<file path="src/rtl/responder_pkg.sv">
// Shared types, constants and helpers for the quiz responder core.
package responder_pkg;

  localparam int MAX_PLAYERS = 16;
  localparam int RR_FIXED    = 0;
  localparam int RR_ROTATE   = 1;

  typedef enum logic [2:0] {
    ST_IDLE,
    ST_OPEN,
    ST_LOCKED,
    ST_SHOW_OK,
    ST_SHOW_BAD,
    ST_DONE
  } resp_state_t;

  function automatic logic [MAX_PLAYERS-1:0] idx_to_onehot(input logic [3:0] idx);
    logic [MAX_PLAYERS-1:0] v;
    v      = '0;
    v[idx] = 1'b1;
    return v;
  endfunction

endpackage

</file>
<file path="src/rtl/rr_arbiter.sv">
// Single-grant arbiter: fixed lowest-index priority, or cyclic priority starting at ptr.
module rr_arbiter
  import responder_pkg::*;
#(
  parameter int  N      = 4,
  parameter bit  ROTATE = 1'b0,
  localparam int IDX_W  = $clog2(N)
) (
  input  logic [N-1:0]     req,
  input  logic [IDX_W-1:0] ptr,
  output logic [N-1:0]     grant_onehot,
  output logic [IDX_W-1:0] grant_idx,
  output logic             any
);

  always_comb begin
    int base;
    int j;
    grant_idx    = '0;
    any          = 1'b0;
    grant_onehot = '0;
    base         = ROTATE ? int'(ptr) : 0;
    j            = 0;
    for (int i = 0; i < N; i++) begin
      j = base + i;
      if (j >= N) j = j - N;
      if (!any && req[j]) begin
        grant_idx = IDX_W'(j);
        any       = 1'b1;
      end
    end
    if (any) grant_onehot = N'(idx_to_onehot(4'(grant_idx)));
  end

endmodule

</file>
<file path="src/rtl/responder_arbiter.sv">
// Quiz responder core: arm, first-press lock, judge handshake, timed verdict, optional reopen.
module responder_arbiter
  import responder_pkg::*;
#(
  parameter int  N_PLAYERS     = 4,
  parameter int  WINDOW_CYCLES = 25_000_000,
  parameter int  RR_MODE       = RR_FIXED,
  parameter int  REOPEN        = 1,
  localparam int PN_W          = $clog2(N_PLAYERS + 1),
  localparam int CNT_W         = $clog2(WINDOW_CYCLES),
  localparam int IDX_W         = $clog2(N_PLAYERS)
) (
  input  logic                 CLK,
  input  logic                 RST,
  input  logic                 Start,
  input  logic [N_PLAYERS-1:0] Key_n,
  input  logic                 TimeOver_Block,
  input  logic                 Judge_Valid,
  input  logic                 Judge_Correct,
  output logic [N_PLAYERS-1:0] LED_Out,
  output logic [PN_W-1:0]      Player_Number,
  output logic                 Timer_Start,
  output logic                 Answer_true,
  output logic                 Buzzer_Answer,
  output logic [N_PLAYERS-1:0] False_Start,
  output logic                 Round_Void
);

  localparam logic [CNT_W-1:0] CNT_TERM = CNT_W'(WINDOW_CYCLES - 1);
  localparam logic [IDX_W-1:0] IDX_LAST = IDX_W'(N_PLAYERS - 1);

  resp_state_t          state_q, state_d;
  logic [N_PLAYERS-1:0] excl_q, excl_d;
  logic [IDX_W-1:0]     ptr_q, ptr_d;
  logic [CNT_W-1:0]     cnt_q, cnt_d;
  logic [N_PLAYERS-1:0] led_d, fs_d;
  logic [PN_W-1:0]      pn_d;
  logic                 timer_d, ok_d, bad_d, void_d;

  logic [N_PLAYERS-1:0] req, grant_onehot;
  logic [IDX_W-1:0]     grant_idx;
  logic                 grant_any;

  assign req = ~Key_n & ~excl_q;

  rr_arbiter #(
    .N      (N_PLAYERS),
    .ROTATE (RR_MODE == RR_ROTATE)
  ) u_arb (
    .req          (req),
    .ptr          (ptr_q),
    .grant_onehot (grant_onehot),
    .grant_idx    (grant_idx),
    .any          (grant_any)
  );

  always_comb begin
    // NOTE: every *_d takes its hold value first, so no branch below can leave one unassigned and infer a latch.
    state_d = state_q;
    excl_d  = excl_q;
    ptr_d   = ptr_q;
    cnt_d   = cnt_q;
    led_d   = LED_Out;
    pn_d    = Player_Number;
    timer_d = Timer_Start;
    ok_d    = Answer_true;
    bad_d   = Buzzer_Answer;
    fs_d    = False_Start;
    void_d  = Round_Void;

    if (Start && state_q != ST_IDLE) begin
      // Abort back to idle; only the round-robin pointer survives.
      state_d = ST_IDLE;
      excl_d  = '0;
      cnt_d   = '0;
      led_d   = '0;
      pn_d    = '0;
      timer_d = 1'b0;
      ok_d    = 1'b0;
      bad_d   = 1'b0;
      fs_d    = '0;
      void_d  = 1'b0;
    end else begin
      case (state_q)
        ST_IDLE: begin
          led_d   = '0;
          pn_d    = '0;
          timer_d = 1'b0;
          ok_d    = 1'b0;
          bad_d   = 1'b0;
          void_d  = 1'b0;
          if (Start) begin
            fs_d = False_Start | ~Key_n;
          end else begin
            state_d = ST_OPEN;
            excl_d  = False_Start;
          end
        end
        ST_OPEN: begin
          if (&excl_q) begin
            state_d = ST_DONE;
            void_d  = 1'b1;
          end else if (!TimeOver_Block && grant_any) begin
            state_d = ST_LOCKED;
            led_d   = grant_onehot;
            pn_d    = PN_W'(grant_idx) + PN_W'(1);
            timer_d = 1'b1;
            if (RR_MODE == RR_ROTATE)
              ptr_d = (grant_idx == IDX_LAST) ? '0 : grant_idx + IDX_W'(1);
          end
        end
        ST_LOCKED: begin
          if (Judge_Valid) begin
            timer_d = 1'b0;
            cnt_d   = '0;
            if (Judge_Correct) begin
              state_d = ST_SHOW_OK;
              ok_d    = 1'b1;
            end else begin
              state_d = ST_SHOW_BAD;
              bad_d   = 1'b1;
              excl_d  = excl_q | LED_Out;
            end
          end
        end
        ST_SHOW_OK: begin
          if (cnt_q == CNT_TERM) begin
            state_d = ST_DONE;
            ok_d    = 1'b0;
          end else begin
            cnt_d = cnt_q + CNT_W'(1);
          end
        end
        ST_SHOW_BAD: begin
          if (cnt_q == CNT_TERM) begin
            bad_d = 1'b0;
            if (REOPEN != 0 && !(&excl_q)) begin
              state_d = ST_OPEN;
              led_d   = '0;
              pn_d    = '0;
            end else begin
              state_d = ST_DONE;
              void_d  = 1'b1;
            end
          end else begin
            cnt_d = cnt_q + CNT_W'(1);
          end
        end
        ST_DONE: ;
        default: state_d = ST_IDLE;
      endcase
    end
  end

  always_ff @(posedge CLK) begin
    // NOTE: non-blocking assignments so every register samples the pre-edge values of the others.
    if (RST) begin
      state_q       <= ST_IDLE;
      excl_q        <= '0;
      ptr_q         <= '0;
      cnt_q         <= '0;
      LED_Out       <= '0;
      Player_Number <= '0;
      Timer_Start   <= 1'b0;
      Answer_true   <= 1'b0;
      Buzzer_Answer <= 1'b0;
      False_Start   <= '0;
      Round_Void    <= 1'b0;
    end else begin
      state_q       <= state_d;
      excl_q        <= excl_d;
      ptr_q         <= ptr_d;
      cnt_q         <= cnt_d;
      LED_Out       <= led_d;
      Player_Number <= pn_d;
      Timer_Start   <= timer_d;
      Answer_true   <= ok_d;
      Buzzer_Answer <= bad_d;
      False_Start   <= fs_d;
      Round_Void    <= void_d;
    end
  end

endmodule

</file>
<file path="config.mk">
export PLATFORM = asap7
export DESIGN_NAME = responder_arbiter
export DESIGN_NICKNAME = d
export VERILOG_FILES = /design/src/rtl/responder_pkg.sv /design/src/rtl/rr_arbiter.sv /design/src/rtl/responder_arbiter.sv
export SDC_FILE = /design/constraint.sdc
export NUM_CORES = 1
export LEC_CHECK = 0
export BUFFER_PORTS_ARGS = -buffer_cell BUFx2_ASAP7_75t_R
export CAP_MARGIN = 40
export CORE_MARGIN = 1.2
export CORE_UTILIZATION = 30
export CORNER = TC
export CTS_BUF_LIST = BUFx4_ASAP7_75t_R
export DETAILED_ROUTE_END_ITERATION = 12
export PLACE_DENSITY_LB_ADDON = 0.1
export SLEW_MARGIN = 40
export SYNTH_ARGS = -nofsm -noshare
export SYNTH_HDL_FRONTEND = slang
export SYNTH_SLANG_ARGS = --single-unit
</file>
<file path="constraint.sdc">
# times in ps, capacitances in fF
create_clock -name CLK -period 632 [get_ports CLK]
set_input_delay 126.4 -clock CLK [delete_from_list [all_inputs] [get_ports CLK]]
set_output_delay 126.4 -clock CLK [all_outputs]
set_load 2 [all_outputs]
</file>
Word level (Yosys, flattened, before mapping)
Index checks and enable logic that the tools add are counted.

word-level totals
  register bits = 47
  input bits = 10
  output and inout port bits = 15
  logic and storage cells = 117

cells by class
  $add $sub $neg = 2
  magnitude comparators = 2
  equal/unequal tests = 17
  mux-type cells = 50
  bitwise operators = 6
  reductions and logical operators = 30

operator list
  cell                     count
  $mux W25                 2
  $pmux W25 S2             1
  $mux W3                  12
  $mux W4                  8
  $add A25 B1 Y25 const B  1
  $eq A25 B25 Y1 const B   1
  $ne A2 B2 Y1 const B     10
  $reduce_and A4 Y1        5
  $pmux W3 S6              1
  $mux W1                  16
  $reduce_bool A3 Y1       5
  $pmux W1 S3              4
  $pmux W4 S3              1
  $pmux W3 S3              1
  $not A4 Y4               2
  $or A4 B4 Y4             2
  $pmux W4 S2              1
  $eq A3 B2 Y1 const B     2
  $eq A3 B3 Y1 const B     2
  $logic_and A1 B1 Y1      6
  $reduce_and A6 Y1        1
  $lt A2 B5 Y1 const B     1
  $reduce_and A5 Y1        1
  $and A4 B4 Y4            1
  13 further kinds         20

Depth between registers and ports, before layout
Gate-level depths: netlist (run 1).

  depth in word-level cells = 20
  mapped depth = 8
  gate-level depth less buffers = 6

By module
Synthesis (run 1) repeated with hierarchy kept, for this count alone.

unflattened totals
  cell total of the unflattened synthesis = 319
  area total of the unflattened synthesis = 38.885 µm²

by module, submodules not included
  module             instances  cells each  area each (µm²)  sequential area each (µm²)
  responder_arbiter  1          308         37.908           13.705
  rr_arbiter         1          11          0.977            0.000

Least setup slack after synthesis (run 1)
Ideal clock, no wire load.

  path kind = reg2reg
  start = reg cnt_q[19]
  end = reg state_q[2]
  setup time = 6.8 ps
  arrival time = 317.3 ps
  required time = 625.2 ps
  slack = 307.9 ps
  cell stages (with the launch flop) = 8
  path buffers = 1
  clock period less this slack = 324.1 ps
  cells stage by stage = DFFHQNx1 -> OR4x1 -> OR3x1 -> NOR3x1 -> NOR2x1 -> BUFx2 -> OR3x1 -> OA211x2

on the way
  longest elaborated chain between the ends = 3
  elaborated cells on any way between the ends = 4
  classes of those cells = 3 x eq/ne; 1 x reduce/logical

RTL lines
  item                           RTL line                                            source
  start: declaration             responder_arbiter.sv:35                             logic [CNT_W-1:0] cnt_q, cnt_d;
  start signal: assignment       responder_arbiter.sv:173                            cnt_q <= cnt_d;
  $eq A25 B25 Y1 *               responder_arbiter.sv:127, responder_arbiter.sv:135
  $ne A2 B2 Y1 (no line)         n/a
  $reduce_and A6 Y1 (no line) *  n/a
  end signal: assignment         responder_arbiter.sv:170                            state_q <= state_d;
  end: declaration               responder_arbiter.sv:32                             resp_state_t state_q, state_d;

Every way passes the cells marked *; elsewhere a longest branch is shown, timed or not.
A chain may end at the register's enable or synchronous reset.

Worst setup path after layout (run 1)
  start = reg cnt_q[19]
  end = reg state_q[0]

Same word-level chain as after synthesis.

==> key figures, run 1 <==
Worst hold path
  • Hold Crit Start: Buzzer_Answer
  • Hold depth: 1
  • Worst hold path class: flop to flop
  • WHS Endpoint: Buzzer_Answer

Run
  • Max_cap viols: 0

Detailed routing
  • Residual DRC: 0
  • Iter 0 DRT Violations: 86
  • DRT Wirelength: 895 µm
  • Number of vias per cell: 6.867
  • DR WL/cell: 2.048 µm
  • Detailed-router iteration count before antenna repair: 4
  • Via count: 3,001
  • DRT antenna net count: 0

Logic synthesis
  • Post-Syn Nets: 343
  • Seq/Total Area, Yosys: 0.3366
  • FF+latch count, synth: 46
  • Yosys top cell area share: 0.3366
  • Top cell type by total area after synthesis: DFFHQNx1
  • Syn Inst Count: 333
  • Synth top area cells: DFFHQNx1 (34%), AO21x1 (6.6%), NOR2x1 (5.7%)
  • Mapped Area: 39.85 µm²
  • Post-synthesis adder-cell area fraction: 0
  • Avg Cell Area, Syn: 0.1197 µm²
  • Simple logic cell fraction of the synthesized area: 0.3172
  • Compound-Gate Fraction of Synth Area: 0.2645
  • Main combinational cell family by area after synthesis: simple AND/OR/NAND/NOR gates
  • YS warnings: 1
  • Xor and xnor area share after synthesis: 0.004025
  • Library cells used by synthesis: 30
  • Ys async rst share: 0
  • Post-synth top flop: DFFHQNx1

STA
  • Measured slew at the worst slew-check pin: 128.7 ps
  • Crit share post-route: 0.5953
  • Post-route minimum period: 376.2 ps
  • Final clock skew: 4.031 ps
  • Setup violators final: 0
  • Hold Violations, Final: 0
  • Slew HR: 0.5977
  • Setup TNS: 0 ps
  • Fmax: 2658 MHz
  • Slew Limit Fails: 0
  • Unrepaired setup endpoints after global routing: no

Setup path
  • CP endpoint kind: flop
  • Flop2flop setup slack: 256 ps
  • Delay-heaviest family, CP: simple AND/OR/NAND/NOR gates
  • Largest fanout on the critical path: 15
  • Startpoint types: flop
  • Cells along the critical path: OR4x1 -> OR3x1 -> NOR3x1 -> NOR2x1 -> OR5x1 -> OA211x2
  • Critical path type: flop to flop
  • Worst r2r src: cnt_q[19]
  • Worst reg2reg path depth: 6
  • WP data required: 689 ps
  • Crit-path max cell delay: 76 ps
  • R2R Path End: state_q[0]
  • Worst EP arrival: 434 ps
  • Cell with the largest stage delay on the worst path: DFFHQNx1
  • Buffer and inverter count on the worst path: 0

Finish
  • Antenna Cells: 0
  • Layout cell share with drive strength beyond 1: 0.2748
  • Area taken by flip-flops and latches: 13.41 µm²
  • Final cell count without fillers: 437
  • Fillers: 657
  • Area growth from synthesis to layout: 10.14%
  • Area occupied by multi-input gates: 23.36 µm²
  • NumNets Final: 362

Pwr
  • Lkg Pwr: 37.16 nW
  • Peak VDD IR: 1.853 mV
  • Pwr per Cell Area: 7201 nW/µm²

Floorplan
  • Initial Util: 0.3069
  • Die X: 13.92 µm
  • I/O pin total: 25
  • DIE AREA: 193.9 µm²
  • Total core area: 129.8 µm²
  • Rows: 42
  • Vert. Die Dim: 13.92 µm

Clock tree
  • Post-CTS Hold Fix Bufs: 0
  • Worst-case clock buffer depth: 2
  • Worst skew pair latency: 60 ps
  • Clk slew on worst S/H paths: 28 ps
  • CTS tree: built
  • CTS H-tree depth: 2
  • Postcts setup bufs: 0
  • Clock Tree Root: BUFx4
  • CTS Buf Count: 5
  • Post-CTS resize count: 0
  • Clock sink total: 46

Global routing
  • Overflow after GRT: 0
  • First-pass GRT wire length: 1414 µm
  • Largest net degree at the start of global routing: 25
  • Vias in the first global route: 2,832
  • GRT Util Overall: 0.05771

Place
  • Final HPWL DP: 657.1 µm
  • Final weighted congestion in routability-driven placement: 0.5361
  • Port Buffers: 24
  • Placed cells: 429

Outcome
  • Status: complete, no violations
-- cells in the mapped netlist (3+ instances only) --
| cell type | n |
|---|---|
| NOR2x1 | 26 |
| BUFx2 | 12 |
| OAI21x1 | 11 |
| DFFHQNx1 | 46 |
| NAND2x1 | 18 |
| OA211x2 | 15 |
| AOI221x1 | 5 |
| OA21x2 | 16 |
| AO21x1 | 30 |
| OR5x1 | 6 |
| OR3x1 | 20 |
| AND3x1 | 15 |
| OR4x1 | 11 |
| AO32x1 | 4 |
| OR4x2 | 4 |
| NOR3x1 | 3 |
| AOI21x1 | 5 |
| OR2x2 | 10 |
| INVx1 | 44 |
| AND4x1 | 3 |
| AND2x2 | 14 |
-- logic make-up (layout without fill, tap and decap cells) --
family	Yosys count	after routing
xor gates and xnor gates	1	1
AOI/OAI and AO/OA	94	94
and+or+nand+nor	134	134
DFF	46	46
buffers and inverters	58	78
-- worst max path at each step --
stage	from	end	slack, ps	depth (start not counted)
6_report	cnt_q[19]	state_q[0]	256	6
3_3_place_gp	state_q[1]	Player_Number[0]	245	5
3_5_place_dp	cnt_q[19]	state_q[0]	262	6
5_1_grt	cnt_q[19]	state_q[0]	242	6
4_1_cts	cnt_q[19]	state_q[0]	259	6
2_1_floorplan	cnt_q[19]	state_q[2]	308	7
-- metal layers --
metal / wire length, µm / vias to the layer above / share of wire / global-route usage
M1: - / 1216 / - / -
M3: 429 / 116 / 0.48 / 0.1103
M7: 0 / - / 0 / 0
M5: 24 / 0 / 0.027 / 0.01923
M6: 0 / 0 / 0 / 0
M4: 45 / 20 / 0.050 / 0.01798
M2: 396 / 1649 / 0.44 / 0.1340
-- power breakdown --
group	switching [mW]	internal [mW]
logic	0.0898	0.0618
registers	0.0148	0.102
clock network	0.0296	0.0180
-- sequential cells by signal, summed over array words and instances, names as in the netlist, 2 cells and up --
| signal | count |
|---|---|
| excl_q | 4 |
| LED_Out | 4 |
| cnt_q | 25 |
| False_Start | 4 |
| Player_Number | 2 |
| state_q | 3 |
-- per-stage QoR --
step	util	setup slack (ps)	cell area (µm²)	hold slack, ps	power (mW)
floorplan	-	307.9	39.85	54.33	0.2508
global placement	0.3303	244.8	42.88	58.83	0.2710
detailed placement	0.3324	262.4	43.16	58.60	0.2714
CTS	0.3381	259.0	43.89	58.64	0.3174
global route	0.3381	241.8	43.89	60.67	0.3293
finish	0.3381	255.8	43.89	57.80	0.3160
-- cell usage in the layout, fill, tap and decap left out --
cell	n
AO221x1	2
NOR2x1	26
OA211x2	15
AO22x1	2
NOR3x1	3
OR4x1	11
BUFx4	6
AND3x1	15
AO21x2	2
INVx2	2
AO32x1	4
OA222x2	1
AOI211x1	2
NAND3x1	2
BUFx4f	1
DFFHQNx1	46
AOI221x1	5
OR3x1	20
XNOR2x2	1
OA21x2	16
OR2x2	10
BUFx6f	1
OR5x1	6
NAND2x1	18
AND5x1	2
AOI21x1	5
OR4x2	4
OAI21x1	11
INVx1	44
AO21x1	29
AND4x1	3
AND2x2	14
BUFx2	24
-- layout make-up --
| type | count | share of cell area |
|---|---|---|
| multi-input cells | 229 | 0.5322 |
| flip-flops and latches | 46 | 0.3056 |
| well taps | 84 | 0.05581 |
| repair buffers | 26 | 0.04585 |
| inverters | 44 | 0.04385 |
| clock buffers | 6 | 0.01395 |
| clock inverters | 2 | 0.002658 |
Power figures use the tool's default switching activity.
==> run 2, diff against run 1 <==
ABC_AREA = 1   (was default)
clock period = 370 ps   (was 632 ps; I/O delays follow)
==> key figures, run 2 <==
Outcome
  • Status: complete, no violations

Place
  • Final HPWL DP: 833.9 µm
  • Port Buffers: 24
  • Final weighted congestion in routability-driven placement: 0.5589

Clock tree
  • Worst skew pair latency: 60 ps
  • Clock Tree Root: BUFx4
  • Post-CTS resize count: 0
  • CTS H-tree depth: 2
  • CTS Buf Count: 5
  • Post-CTS Hold Fix Bufs: 0
  • Clock sink total: 46
  • Clk slew on worst S/H paths: 29 ps
  • CTS tree: built
  • Postcts setup bufs: 0
  • Worst-case clock buffer depth: 2

Logic synthesis
  • FF+latch count, synth: 46
  • Post-synth top flop: DFFHQNx1
  • Mapped Area: 52.56 µm²
  • Yosys top cell area share: 0.2552
  • YS warnings: 1
  • Syn Inst Count: 437
  • Library cells used by synthesis: 36
  • Avg Cell Area, Syn: 0.1203 µm²
  • Top cells by count, synth: INVx1 (51), NOR2x1 (51), NAND2x1 (49)
  • Post-Syn Nets: 447
  • Seq/Total Area, Yosys: 0.2552
  • Ys async rst share: 0
  • Synth top area cells: DFFHQNx1 (26%), NOR2x1 (8.5%), NAND2x1 (8.2%)
  • Top cell type by total area after synthesis: DFFHQNx1

Floorplan
  • DIE AREA: 244.5 µm²
  • I/O pin total: 25
  • Vert. Die Dim: 15.64 µm
  • Total core area: 170.8 µm²
  • Initial Util: 0.3078
  • Rows: 48
  • Die X: 15.64 µm

STA
  • Slew HR: 0.6713
  • Final clock skew: 4.113 ps
  • Crit share post-route: 0.8876
  • Slew Limit Fails: 0
  • Measured slew at the worst slew-check pin: 105.2 ps
  • Fmax: 3045 MHz
  • Setup TNS: 0 ps
  • Hold Violations, Final: 0
  • Post-route minimum period: 328.4 ps
  • Setup violators final: 0
  • Unrepaired setup endpoints after global routing: no

Pwr
  • Sw Ratio: 0.4401
  • Pwr per Cell Area: 9002 nW/µm²
  • Internal: 0.2808 mW
  • Combinational Power Share: 0.469
  • Switch Pwr: 0.2208 mW
  • Lkg Pwr: 45.99 nW
  • Final Power: 0.5016 mW
  • Peak VDD IR: 2.496 mV
  • Seq pwr share: 0.374
  • Clock share of power: 0.156

Detailed routing
  • Via count: 3,570
  • DRT antenna net count: 0
  • Max Used Layer: M5
  • DR WL/cell: 1.938 µm
  • WL M3: 488 µm
  • Iter 0 DRT Violations: 42
  • WL M4: 55 µm
  • Detailed-router iteration count before antenna repair: 3
  • DRT Wirelength: 1066 µm
  • Wl on M2: 502 µm
  • Residual DRC: 0
  • Number of vias per cell: 6.491

Setup path
  • Critical Path End: cnt_q[23]
  • Cells along the critical path: INVx4 -> NAND2x2 -> NOR2x2 -> NOR2x1 -> AOI21x1 -> BUFx6f -> NAND3x1 -> AND2x2 -> NOR2x1
  • R2R Path End: cnt_q[23]
  • Flop2flop setup slack: 42 ps
  • WP depth: 9
  • Buffer and inverter count on the worst path: 2
  • Delay-heaviest family, CP: simple AND/OR/NAND/NOR gates
  • Cell with the largest stage delay on the worst path: DFFHQNx1
  • Crit-path max cell delay: 97 ps
  • Largest fanout on the critical path: 33
  • Worst r2r src: state_q[1]
  • CP endpoint kind: flop
  • Critical Path Most Common Cell: NOR2x1
  • CP startpoint: state_q[1]
  • Critical path type: flop to flop
  • Startpoint types: flop
  • Worst EP arrival: 386 ps
  • WP data required: 427 ps
  • Worst reg2reg path depth: 9

Global routing
  • First-pass GRT wire length: 1676 µm
  • Vias in the first global route: 3,292
  • GRT Util Overall: 0.05426
  • Largest net degree at the start of global routing: 34
  • Overflow after GRT: 0

Finish
  • Most frequent cells in the layout: INVx1 (51), NOR2x1 (51), NAND2x1 (49), DFFHQNx1 (46), AOI21x1 (36)
  • Largest reg by FF count: cnt_q
  • Layout cell share with drive strength beyond 1: 0.2269
  • NumNets Final: 463
  • Area taken by flip-flops and latches: 13.41 µm²
  • Area occupied by multi-input gates: 33.24 µm²
  • Antenna Cells: 0
  • Max FFs per register: 25
  • Fillers: 826
  • Area growth from synthesis to layout: 6.019%

Worst hold path
  • Worst hold path class: input pin to flop
  • Hold Crit Start: Judge_Correct

Run
  • Max_cap viols: 0
==> run 2: how the worst min path moves through the flow <==
stage | slack, ps | endpoint | cells after the start
CTS | 40 | Buzzer_Answer | 3
global placement | 64 | Player_Number[0] | 3
floorplan | 63 | Timer_Start | 2
detailed placement | 65 | Player_Number[0] | 3
finish | 43 | Buzzer_Answer | 3
global route | 40 | Buzzer_Answer | 3
==> run 2: routing by layer <==
layer / vias up / track usage
M4: 18 / 0.01652
M6: 0 / 0
M3: 113 / 0.1018
M5: 0 / 0.01169
M7: - / 0
M2: 1995 / 0.1339
M1: 1444 / -
==> run 2: cells by family (layout without fill, tap and decap cells) <==
kind of cell    count (synthesis)  count (layout)  share of synthesized area
xor+xnor                        3               3                   0.009154
flops                          46              46                     0.2552
buf+inv                        85             102                     0.1123
compound gates                102             102                     0.2147
simple gates                  201             201                     0.4086
==> run 2: cell type report <==
cell class / count / share of cell area
clock buffer: 5 / 0.009158
inverter: 63 / 0.05678
sequential: 46 / 0.2407
multi-input combinational: 306 / 0.5965
tap: 96 / 0.05024
clock inverter: 3 / 0.003140
timing repair buffer: 31 / 0.04343
==> run 2: tightest hold or removal path: cells and delay by family <==
family          cells  cell delay (ps)
buf+inv             1               17
simple gates        1                8
compound gates      1               21
==> run 2: stage by stage <==
step | cells | worst slack [ps] | hold slack (ps) | instance area, µm² | utilization
after floorplan | 437 | 94.49 | 62.83 | 52.56 | -
after global placement | 542 | 60.67 | 64.04 | 55.04 | 0.3223
after detailed placement | 542 | 59.97 | 65.07 | 55.04 | 0.3223
after CTS | 550 | 57.01 | 40.27 | 55.72 | 0.3263
after global routing | 550 | 36.47 | 40.03 | 55.72 | 0.3263
final | 550 | 41.57 | 43.03 | 55.72 | 0.3263
==> run 2: power groups by stage <==
stage                     registers (mW)  logic (mW)  clock network (mW)
after floorplan                    0.190       0.221                   0
after global placement             0.195       0.239                   0
after detailed placement           0.195       0.237                   0
after global routing               0.189       0.248              0.0852
after CTS                          0.188       0.238              0.0813
final                              0.188       0.235              0.0785
